### src/rtl/commit_trace_buffer.sv
// Commit trace buffer: queues per-cycle commit events for a trace consumer
// and keeps run statistics (cycles, instructions, I/D cache requests/hits).
// Ports:
//   clk, rst (sync, active-high)
//   commit taps: reg_write, write_reg, write_data, mem_read, mem_write,
//     mem_addr, mem_data_in, mem_data_out, halt
//   cache strobes: icache_req, icache_hit, dcache_req, dcache_hit
//   drain: out_valid, out_ready, out_entry
//   status: overflow, drop_count, done
//   statistics: cycle_count, inst_count, ic_req_count, ic_hit_count,
//     dc_req_count, dc_hit_count
module commit_trace_buffer #(
  parameter int DEPTH = 8,
  parameter int CNT_W = 32
) (
  input  logic             clk,
  input  logic             rst,
  input  logic             reg_write,
  input  logic [2:0]       write_reg,
  input  logic [15:0]      write_data,
  input  logic             mem_read,
  input  logic             mem_write,
  input  logic [15:0]      mem_addr,
  input  logic [15:0]      mem_data_in,
  input  logic [15:0]      mem_data_out,
  input  logic             halt,
  input  logic             icache_req,
  input  logic             icache_hit,
  input  logic             dcache_req,
  input  logic             dcache_hit,
  output logic             out_valid,
  input  logic             out_ready,
  output logic [54:0]      out_entry,
  output logic             overflow,
  output logic [CNT_W-1:0] drop_count,
  output logic [CNT_W-1:0] cycle_count,
  output logic [CNT_W-1:0] inst_count,
  output logic [CNT_W-1:0] ic_req_count,
  output logic [CNT_W-1:0] ic_hit_count,
  output logic [CNT_W-1:0] dc_req_count,
  output logic [CNT_W-1:0] dc_hit_count,
  output logic             done
);

  localparam int AW = $clog2(DEPTH);
  localparam logic [AW:0] P1 = 1;
  localparam logic [CNT_W-1:0] C1 = 1;

  typedef enum logic [1:0] {RUN, HALTED, FIN} state_t;

  state_t state, state_nx;

  logic [54:0] mem [DEPTH];
  logic [AW:0] wp, rp, rp_nx;
  logic [54:0] entry;
  logic        empty, full, run, evt;
  logic        push, pop, wr, drop;

  // Wrap bit differs with equal index bits: every slot holds data.
  assign empty = (wp == rp);
  assign full  = (wp[AW] != rp[AW]) &&
                 (wp[AW-1:0] == rp[AW-1:0]);

  assign run  = (state == RUN);
  assign evt  = reg_write | mem_read | mem_write | halt;
  assign push = run & evt;
  assign pop  = ~empty & out_ready;
  // A full FIFO still takes the entry if the head leaves this cycle.
  assign wr   = push & (~full | pop);
  assign drop = push & full & ~pop;

  assign rp_nx = pop ? rp + P1 : rp;

  assign entry = {
    halt, mem_write, mem_read, mem_addr,
    mem_write ? mem_data_in : mem_data_out,
    reg_write, write_reg, write_data
  };

  assign out_valid = ~empty;
  assign out_entry = empty ? '0 : mem[rp[AW-1:0]];
  assign done      = (state == FIN);

  always_comb begin
    state_nx = state;
    unique case (state)
      RUN:     if (halt) state_nx = HALTED;
      // No pushes once halted, so emptiness after this pop is final.
      HALTED:  if (rp_nx == wp) state_nx = FIN;
      FIN:     state_nx = FIN;
      default: state_nx = RUN;
    endcase
  end

  always_ff @(posedge clk) begin
    if (wr) mem[wp[AW-1:0]] <= entry;
  end

  always_ff @(posedge clk) begin
    if (rst) begin
      state        <= RUN;
      wp           <= '0;
      rp           <= '0;
      overflow     <= 1'b0;
      drop_count   <= '0;
      cycle_count  <= '0;
      inst_count   <= '0;
      ic_req_count <= '0;
      ic_hit_count <= '0;
      dc_req_count <= '0;
      dc_hit_count <= '0;
    end else begin
      state <= state_nx;
      rp    <= rp_nx;
      if (wr) wp <= wp + P1;
      if (drop) begin
        overflow   <= 1'b1;
        drop_count <= drop_count + C1;
      end
      if (run) begin
        cycle_count <= cycle_count + C1;
        if (halt | reg_write | mem_write)
          inst_count <= inst_count + C1;
        if (icache_req) ic_req_count <= ic_req_count + C1;
        if (icache_hit) ic_hit_count <= ic_hit_count + C1;
        if (dcache_req) dc_req_count <= dc_req_count + C1;
        if (dcache_hit) dc_hit_count <= dc_hit_count + C1;
      end
    end
  end

endmodule

### config.mk
export PLATFORM = asap7
export DESIGN_NAME = commit_trace_buffer
export DESIGN_NICKNAME = d
export VERILOG_FILES = /design/src/rtl/commit_trace_buffer.sv
export SDC_FILE = /design/constraint.sdc
export NUM_CORES = 1
export LEC_CHECK = 0
export BUFFER_PORTS_ARGS = -buffer_cell BUFx2_ASAP7_75t_R
export CAP_MARGIN = 40
export CORE_MARGIN = 1
export CORE_UTILIZATION = 60
export CORNER = TC
export CTS_CLUSTER_DIAMETER = 25
export DETAILED_ROUTE_END_ITERATION = 7
export PLACE_DENSITY = 0.82
export REMOVE_ABC_BUFFERS = 1
export SETUP_SLACK_MARGIN = 20.0
export SYNTH_ARGS = -nofsm -noshare
export SYNTH_HDL_FRONTEND = slang
export SYNTH_SLANG_ARGS = --single-unit
### constraint.sdc
# times in ps, capacitances in fF
create_clock -name clk -period 480 [get_ports clk]
set_clock_uncertainty 20 [all_clocks]
set_input_delay 96 -clock clk [delete_from_list [all_inputs] [get_ports clk]]
set_output_delay 96 -clock clk [all_outputs]
set_load 5 [all_outputs]
==> results_dict.tcl, run 1 <==
set metrics [dict create \
    finalNonFillerCells 4255 \
    clkSlewWorstSetupHoldPaths_ps 19 \
    flop_to_flop_setup_slack_ps 22 \
    timing.critical_path.to_type "output pin" \
    holdCritPathClass "in2reg" \
    setup_viol 54 \
    detailed_place_hpwl_um 6309 \
    pwr_total_w 0.006980 \
    grt_setup_unrepaired "true" \
    synth_largest_area_cell "DFFHQNx1_ASAP7_75t_R" \
    grt_start_max_net_pins 85 \
    fillers 3968 \
    drt_pre_antenna_iters 4 \
    clock_path_buffers 3 \
    worst-path-max-fanout 65 \
    post_synth_fa_ha_maj_area_fraction 0 \
    final-hold-violation-count 0 \
    design.final.nets 4046 \
    dp_cells 4173 \
    synth_simple_gate_area_frac 0.2753 \
    leading_cell_types_by_total_area_after_synthesis "DFFHQNx1_ASAP7_75t_R (42%), NAND2x1_ASAP7_75t_R (11%), OA21x2_ASAP7_75t_R (7.3%)" \
    cpMaxStageDelayCell "DFFHQNx3_ASAP7_75t_R" \
    finalWorstSetupSlack_ps -36.50 \
    cts_buffers 37 \
    area_delta_synth_final_pct 8.984 \
    global_route_wire_length_before_repair_um 14870 \
    finalCritPeriodShare 1.076 \
    p_int_w 0.004751 \
    synth_seq_area_share 0.4165 \
    ant_nets 0 \
    netlist_instances 3756 \
    num_rows 103 \
    mappedNetlistArea_um2 472.6 \
    total_stage_count_of_the_critical_path 6 \
    crit_end "out_entry[48]" \
    max_frequency_ghz 1.936 \
    cts.sink_count 675 \
    yosysWarnings 1 \
    slew_viol_final 0 \
    number_of_i_o_pins 360 \
    syn_area_per_cell_um2 0.1258 \
    failed_checks "negative setup slack" \
    cap_viol_max_count 0 \
    die-area_um2 903.9 \
    die-width_um 30.07 \
    residual_overflow_from_global_routing 0 \
    cp_cell_sequence "BUFx6f -> BUFx10 -> OA211x2 -> OR3x1 -> AND3x1 -> BUFx2" \
    routed_length_per_placed_instance_um 2.278 \
    worstRegToRegCells 7 \
    route.vias.total 32760 \
    die-height_um 30.07 \
    gp_congestion 0.5693 \
    gr-max-usage-layer "M2" \
    power.density_cell_area_mw_per_mm2 13550 \
    start_kind "flip-flop" \
    cellLeakagePower_nw 498.1 \
    power.ir.vdd_worst_mv 7.563 \
    synth_xor_xnor_area_share 0.03566 \
    critical_path.startpoint "rp[0]$_SDFF_PP0_" \
    worst_path_largest_cell_delay_ps 78 \
    path_delay_family "buffers and inverters" \
    grt_util_all_layers 0.1241 \
    synth_comb_area_leader "simple AND/OR/NAND/NOR gates" \
    avgViaCountPerCell 7.698 \
    share_seq_of_total_power 0.409 \
    postPlaceCellArea_um2 492.3 \
    floorplan.initialDensity 0.6064 \
    synth_top_area_frac 0.4165 \
    cts_hold_repair.buffers 0 \
    cp_num_buf_inv 3 \
    worst_r2r_startpoint "rp[0]$_SDFF_PP0_" \
    worst_ep_required_time_ps 364 \
    core-area_um2 779.4 \
    clock_tree_from_tritoncts "built" \
    cts-htree-levels 2 \
    critical_path_class "reg2out" \
    timing.slew.headroom 0.5208 \
    placement.io_buffers 359 \
    area_taken_by_multi_input_logic_gates_um2 234.8 \
    worst_pin_slew_ps 153.3 \
    run_status "finished, violations left" \
    m3_usage 0.2411 \
    share_clk_of_total_power 0.198 \
    synth-compound-area-share 0.1854 \
    ff_latch_area_um2 196.9 \
    wirelength_um 9695 \
    grt_use_m4 0.04253 \
    min_cycle_time_layout_ps 516.5 \
    synth.ff_latch_count 675 \
    root_buffer "BUFx8_ASAP7_75t_R" \
    drcViolationCount 0 \
    yosys.cell_types.count 30 \
    switching_power_as_a_share_of_total_power 0.3193 \
    drive_gt1_frac 0.3528 \
    net_switching_power_of_the_design_w 0.002229 \
    grt.m2_usage 0.3026 \
    stdcell_area_um2 515.1 \
    clk-insertion-delay-late_ps 96 \
    num_antenna_cells 0 \
    crit_arrival_ps 401 \
    first_global_vias 29330 \
    drt-initial-drc-count 709 \
    timing.rr.end "mem[2][47]$_DFFE_PP_" \
    p_comb_frac 0.393 \
]
## kinds of logic (layout without fill, tap and decap cells)
family	count (synthesis)	after routing
buf+inv	719	960
flops	675	675
compound gates	823	823
xor+xnor	105	105
simple gates	1434	1434
## how the worst min path moves through the flow
stage	slack [ps]	depth (start not counted)	endpoint	from
after floorplan	31	1	overflow$_SDFFE_PP0P_	overflow$_SDFFE_PP0P_
after global placement	35	1	overflow$_SDFFE_PP0P_	overflow$_SDFFE_PP0P_
after detailed placement	37	1	overflow$_SDFFE_PP0P_	overflow$_SDFFE_PP0P_
after CTS	4	2	mem[6][10]$_DFFE_PP_	write_data[10]
after global routing	6	2	mem[2][10]$_DFFE_PP_	write_data[10]
final	11	2	mem[0][9]$_DFFE_PP_	write_data[9]
## stage by stage
step                hold WS, ps  worst slack (ps)  TNS, ps  utilization
floorplan                 30.97             -1730  -888798            -
global placement          34.55             52.65        0       0.6316
detailed placement        36.76             46.54        0       0.6316
CTS                       4.489            -17.20   -613.1       0.6579
global route              5.673            -30.19    -1140       0.6608
finish                    11.05            -36.50   -840.6       0.6608
## synth_stat cells (all sizes together)
cell type,instances
NAND2,569
INV,461
OA21,340
OA211,230
DFFHQN,675
AOI221,1
AND3,154
AOI211,3
NOR2,97
BUF,258
AO21,147
AND4,5
OR5,60
AOI21,19
AND2,156
OA31,6
XNOR2,100
NOR3,8
AND5,9
OR2,63
OAI21,77
XOR2,5
NAND3,4
OR3,228
OR4,81
## layer usage
metal  up-vias  wire [µm]
M7           -          0
M6           0          2
M5           4        255
M4         228       1293
M3        1890       4491
M2       17800       3652
M1       12840          -
## layout by cell type (no fill, tap or decap), types with 19 or more instances in the layout
cell type / instances
DFFHQNx1_ASAP7_75t_R: 672
INVx1_ASAP7_75t_R: 458
AOI21x1_ASAP7_75t_R: 19
BUFx3_ASAP7_75t_R: 46
BUFx16f_ASAP7_75t_R: 38
OR4x1_ASAP7_75t_R: 81
NAND2x1_ASAP7_75t_R: 567
AND2x2_ASAP7_75t_R: 156
BUFx2_ASAP7_75t_R: 337
XNOR2x2_ASAP7_75t_R: 99
OA21x2_ASAP7_75t_R: 340
OR2x2_ASAP7_75t_R: 63
OA211x2_ASAP7_75t_R: 230
OR3x1_ASAP7_75t_R: 228
BUFx10_ASAP7_75t_R: 22
NOR2x1_ASAP7_75t_R: 97
OR5x1_ASAP7_75t_R: 60
BUFx6f_ASAP7_75t_R: 27
OAI21x1_ASAP7_75t_R: 77
AND3x1_ASAP7_75t_R: 153
AO21x1_ASAP7_75t_R: 147
## registers in the layout (all words and copies together) (netlist names)
signal / flops
dc_hit_count: 32
cycle_count: 32
overflow: 1
state: 2
dc_req_count: 32
ic_req_count: 32
drop_count: 32
mem: 440
rp: 4
wp: 4
inst_count: 32
ic_hit_count: 32
## power groups by stage
| stage | Clock (W) | Combinational, W | Sequential [W] |
|---|---|---|---|
| 6_report | 0.00138 | 0.00274 | 0.00286 |
| 5_1_grt | 0.00143 | 0.00286 | 0.00288 |
| 4_1_cts | 0.00139 | 0.00267 | 0.00286 |
| 3_5_place_dp | 0 | 0.00260 | 0.00293 |
| 3_3_place_gp | 0 | 0.00257 | 0.00293 |
| 2_1_floorplan | 0 | 0.00193 | 0.00301 |
## area by class of cell
type / count / share of cell area
Timing Repair Buffer: 430 / 0.07235
Clock inverter: 6 / 0.001104
Sequential cell: 675 / 0.3823
Clock buffer: 62 / 0.03425
Inverter: 461 / 0.03938
Timing Repair inverter: 1 / 0.0001132
Tap cell: 258 / 0.01461
Multi-Input combinational cell: 2362 / 0.4559
## timing repair
action                     in CTS  in global routing
setup buffers                   4                  6
gates cloned                    0                  4
pin swaps                       1                 22
setup endpoints to repair      56                 56
resized for setup              60                 33
(Power assumes the default switching activity.)
==> run 2: changes to the inputs <==
Settings changed: BUFFER_PORTS_ARGS -buffer_cell BUFx2_ASAP7_75t_R to unset, CORE_UTILIZATION 60 to 30, DONT_BUFFER_PORTS set to 1, PLACE_DENSITY 0.82 to unset.
==> run 2 against run 1 <==
The flow still finishes with violations (negative setup slack). Flip-flop and latch count is the same. Count of clock-buffer cells in the layout shrank 2. Combinational power grew 7%. Clock power shrank 3%. Maximum frequency grew 2.2%. Sequential share of layout area grew 0.17 points. Utilization shrank 33 points. Critical path depth grew 1. Global-route usage shrank 4.7 points. Final area shrank 0.43%. Critical path type unchanged.
==> results_dict.tcl, run 2 (synthesized netlist as in run 1, its figures left out) <==
set metrics [dict create \
    first_global_vias 28230 \
    postPlaceCellArea_um2 473.3 \
    root_buffer "BUFx8_ASAP7_75t_R" \
    number_of_i_o_pins 360 \
    layout_commonest_cell "DFFHQNx1_ASAP7_75t_R" \
    die-area_mm2 0.001738 \
    clock_tree_from_tritoncts "built" \
    drt_pre_antenna_iters 4 \
    worst_pin_slew_ps 250.4 \
    m4_wirelength_um 1455 \
    finalCritPeriodShare 1.053 \
    area_delta_synth_final_pct 8.518 \
    min_cycle_time_layout_ps 505.3 \
    residual_overflow_from_global_routing 0 \
    placement.io_buffers 0 \
    die-height_um 41.69 \
    slew_viol_final 0 \
    final_core_util 0.3282 \
    drcViolationCount 0 \
    route.vias.total 32390 \
    num_rows 146 \
    drive_gt1_frac 0.3381 \
    detailed_place_hpwl_um 7466 \
    avgViaCountPerCell 7.772 \
    clk-insertion-delay-late_ps 103 \
    clock_path_buffers 3 \
    grt_start_max_net_pins 58 \
    floorplan.initialDensity 0.3025 \
    worst-path-max-fanout 25 \
    timing.slew.headroom 0.2175 \
    wirelength_m2_um 4857 \
    largest_register_ff_count 440 \
    design.final.nets 3852 \
    wirelength_um 11830 \
    ant_nets 0 \
    fin_setup_tns_ps -837.1 \
    most-common-layout-cells "DFFHQNx1_ASAP7_75t_R (672), NAND2x1_ASAP7_75t_R (555), INVx1_ASAP7_75t_R (458)" \
    routed_length_per_placed_instance_um 2.838 \
    min_path_cells 3 \
    run_status "finished, violations left" \
    finalWorstSetupSlack_ps -25.29 \
    holdCritPathClass "in2reg" \
    core-area_mm2 0.001562 \
    cts-htree-levels 2 \
    drt-initial-drc-count 551 \
    power.ir.vdd_worst_mv 3.744 \
    cts.sink_count 675 \
    critical_path_class "reg2out" \
    final-hold-violation-count 0 \
    cap_viol_max_count 0 \
    power.density_cell_area_mw_per_mm2 13910 \
    failed_checks "negative setup slack" \
    global_route_wire_length_before_repair_um 16930 \
    start_kind "flip-flop" \
    wl_m3_um 5238 \
    worstRegToRegCells 8 \
    stdcell_area_um2 512.9 \
    timing.critical_path.to_type "output pin" \
    num_antenna_cells 0 \
    setup_viol 55 \
    cellLeakagePower_nw 492.1 \
    gp_congestion 0.5589 \
    grt_util_all_layers 0.07715 \
    die-width_um 41.69 \
    worst_ep_required_time_ps 364 \
    max_frequency_ghz 1.979 \
    cts_buffers 40 \
    clkSlewWorstSetupHoldPaths_ps 20 \
    crit_arrival_ps 389 \
    grt_setup_unrepaired "true" \
]
-- run 2: through the flow --
stage / setup WS (ps) / hold WS (ps) / total power (W) / std cells
finish: -25.29 / 9.236 / 0.007134 / 4167
global route: -38.98 / 0.7034 / 0.007363 / 4167
CTS: -26.51 / 0.1497 / 0.007065 / 4152
detailed placement: 37.64 / 34.64 / 0.005451 / 3954
global placement: 47.56 / 34.34 / 0.005442 / 3954
floorplan: -1730 / 30.97 / 0.004943 / 3498
-- run 2: final timing paths --
path	from	to	slack, ps
max	rp[0]$_SDFF_PP0_	out_entry[46]	-25
min	out_ready	rp[0]$_SDFF_PP0_	9
max reg2reg	rp[1]$_SDFF_PP0_	mem[7][50]$_DFFE_PP_	26
min reg2reg	overflow$_SDFFE_PP0P_	overflow$_SDFFE_PP0P_	35
-- run 2: layout make-up --
cell class                 count  area, µm²
tap                          366      10.67
timing repair buffer         234      28.81
multi-input combinational   2362      238.2
inverter                     461      20.50
fill                        7107       1050
clock inverter                 9      1.764
sequential                   675      196.9
clock buffer                  60      16.02
-- run 2: repair_timing --
item,4_1_cts,5_1_grt
endpoints found under the hold margin,340,1
endpoints found under the setup margin,56,62
hold buffers,98,1
resized for setup,133,51
pin swaps,40,25
gates cloned,16,13
setup buffers,15,1
-- run 2: critical path, stage by stage, from the launching register on --
cell and delay, ps:
DFFHQNx3_ASAP7_75t_R 79, BUFx16f_ASAP7_75t_R 31, BUFx6f_ASAP7_75t_R 21, BUFx8_ASAP7_75t_R 38
NAND2x1_ASAP7_75t_R 15, OA211x2_ASAP7_75t_R 29, OR3x1_ASAP7_75t_R 20, AND3x2_ASAP7_75t_R 40
-- run 2: per-layer routing --
layer,GRT usage,vias up
M7,0,-
M6,0,2
M5,0.01226,7
M4,0.03802,231
M3,0.1430,1718
M2,0.1854,17980
M1,-,12450
-- run 2: power by group --
| part | internal [W] | switching, W |
|---|---|---|
| Clock | 0.000717 | 0.000627 |
| Combinational | 0.00155 | 0.00137 |
| Sequential | 0.00253 | 0.000337 |
| Total | 0.00480 | 0.00234 |
==> run 3: changes to the inputs <==
Settings changed: CAP_MARGIN 40 to 5, CELL_PAD_IN_SITES_DETAIL_PLACEMENT set to 0, CELL_PAD_IN_SITES_GLOBAL_PLACEMENT set to 1, PLACE_DENSITY_LB_ADDON set to 0.1.
Clock period 480 ps to 640 ps, I/O delays scaled along.
==> run 3 against run 2 <==
The run now ends clean. Register-to-register slack better by 130 ps. Non-clock buffer count down 144. Count of clock-buffer cells in the layout up 9. Routed wire length up 1.8%. Clock power down 25%. Global-route usage up 0.29 points.
==> results_dict.tcl, run 3 (synthesized netlist as in run 1, its figures left out) <==
set metrics [dict create \
    run_status "finished clean" \
    m4_wirelength_um 1075 \
    global_route_wire_length_before_repair_um 17260 \
    dp_cells 3914 \
    num_antenna_cells 0 \
    stdcell_area_um2 488.7 \
    drt_pre_antenna_iters 4 \
    critical_path.startpoint "rp[0]$_SDFF_PP0_" \
    num_rows 146 \
    detailed_place_hpwl_um 7482 \
    cts-htree-levels 2 \
    cts.repair_timing.setup_buffer_count 0 \
    layout_commonest_cell "DFFHQNx1_ASAP7_75t_R" \
    start_kind "flip-flop" \
    clock_tree_from_tritoncts "built" \
    drive_gt1_frac 0.2935 \
    critical_path_class "reg2out" \
    core-area_mm2 0.001562 \
    net_switching_power_of_the_design_w 0.001676 \
    design.final.nets 3711 \
    path_delay_family "flip-flops" \
    avgViaCountPerCell 7.603 \
    worst-path-max-fanout 48 \
    ant_nets 0 \
    fillers 7295 \
    largest_register_ff_count 440 \
    worstRegToRegCells 6 \
    route.vias.total 30650 \
    cellLeakagePower_nw 447.0 \
    share_seq_of_total_power 0.428 \
    cpMaxStageDelayCell "DFFHQNx3_ASAP7_75t_R" \
    area_taken_by_multi_input_logic_gates_um2 234.6 \
    crit_arrival_ps 451 \
    slew_viol_final 0 \
    placement.io_buffers 0 \
    route.top_layer_used "M5" \
    grt_setup_unrepaired "false" \
    timing.slew.headroom 0.1836 \
    die-area_mm2 0.001738 \
    root_buffer "BUFx8_ASAP7_75t_R" \
    power.density_cell_area_mw_per_mm2 10300 \
    clk-insertion-delay-late_ps 103 \
    cts.sink_count 675 \
    first_global_vias 27270 \
    p_int_w 0.003357 \
    postPlaceCellArea_um2 468.3 \
    routed_length_per_placed_instance_um 2.985 \
    cts_buffers 43 \
    most-common-layout-cells "DFFHQNx1_ASAP7_75t_R (672), NAND2x1_ASAP7_75t_R (569), INVx1_ASAP7_75t_R (458)" \
    pre_cts_ws_ps 144.1 \
    drcViolationCount 0 \
    gp_congestion 0.5356 \
    worst_pin_slew_ps 261.3 \
    worst_path_largest_cell_delay_ps 107 \
    die-height_um 41.69 \
    timing.rr.end "mem[0][10]$_DFFE_PP_" \
    min_cycle_time_layout_ps 598.5 \
    residual_overflow_from_global_routing 0 \
    cp_num_buf_inv 1 \
    wl_m3_um 5514 \
    grt_start_max_net_pins 103 \
    floorplan.initialDensity 0.3025 \
    die-width_um 41.69 \
    switching_power_as_a_share_of_total_power 0.3330 \
    area_delta_synth_final_pct 3.412 \
    crit_end "out_entry[45]" \
    cap_viol_max_count 0 \
    ff_latch_area_um2 196.9 \
    p_comb_frac 0.371 \
    wirelength_um 12040 \
    cp_cell_sequence "BUFx3 -> OA211x2 -> OR3x1 -> AND3x1" \
    grt_util_all_layers 0.08007 \
    fin_setup_tns_ps 0 \
    share_clk_of_total_power 0.201 \
    max_frequency_ghz 1.671 \
    timing.critical_path.to_type "output pin" \
    worst_r2r_startpoint "rp[1]$_SDFF_PP0_" \
    wirelength_m2_um 5126 \
    final-hold-violation-count 0 \
    total_stage_count_of_the_critical_path 4 \
    clkSlewWorstSetupHoldPaths_ps 16 \
    finalCritPeriodShare 0.9352 \
    holdCritPathClass "in2reg" \
    finalNonFillerCells 4032 \
    setup_viol 0 \
    power.ir.vdd_worst_mv 3.315 \
    flop_to_flop_setup_slack_ps 160 \
    worst_ep_required_time_ps 492 \
    finalWorstSetupSlack_ps 41.50 \
    number_of_i_o_pins 360 \
    drt-initial-drc-count 571 \
    clock_path_buffers 3 \
]
-- run 3: per-stage QoR --
stage	total power (W)	hold slack [ps]	util
after floorplan	0.003743	30.97	-
after global placement	0.004082	32.94	0.2997
after detailed placement	0.004080	33.94	0.2997
after CTS	0.005095	0.009256	0.3128
after global routing	0.005229	0.03200	0.3128
final	0.005034	12.10	0.3128
-- run 3: area by class of cell --
| type | instances | share of cell area |
|---|---|---|
| clock buffer | 69 | 0.03380 |
| clock inverter | 9 | 0.002118 |
| inverter | 461 | 0.04144 |
| multi-input combinational | 2362 | 0.4800 |
| sequential | 675 | 0.4029 |
| tap | 366 | 0.02184 |
| timing repair buffer | 90 | 0.01790 |
-- run 3: how the worst min path moves through the flow --
stage / startpoint / end / slack [ps] / cells past startpoint
after floorplan: overflow$_SDFFE_PP0P_ / overflow$_SDFFE_PP0P_ / 31 / 1
after global placement: overflow$_SDFFE_PP0P_ / overflow$_SDFFE_PP0P_ / 33 / 1
after detailed placement: overflow$_SDFFE_PP0P_ / overflow$_SDFFE_PP0P_ / 34 / 1
after CTS: mem_addr[5] / mem[6][41]$_DFFE_PP_ / 0.009 / 1
after global routing: write_data[3] / mem[4][3]$_DFFE_PP_ / 0.03 / 1
final: write_reg[1] / mem[2][17]$_DFFE_PP_ / 12 / 1
-- run 3: what timing repair did --
| item | CTS | global route |
|---|---|---|
| hold buffers | 40 | 0 |
| endpoints found under the hold margin | 139 | 0 |
| gates resized for setup | 0 | 0 |
-- run 3: power by group through the flow --
stage                     logic, W  clock network (W)  registers, W
after floorplan            0.00150                  0       0.00224
after global placement     0.00187                  0       0.00221
after detailed placement   0.00188                  0       0.00220
after CTS                  0.00190            0.00104       0.00216
after global routing       0.00198            0.00108       0.00218
final                      0.00187            0.00101       0.00216
-- run 3: metal layers --
| layer | up-vias | GRT usage |
|---|---|---|
| M6 | 0 | 0 |
| M3 | 974 | 0.1559 |
| M5 | 0 | 0.01491 |
| M2 | 17260 | 0.1844 |
| M1 | 12170 | - |
| M7 | - | 0 |
| M4 | 251 | 0.03652 |
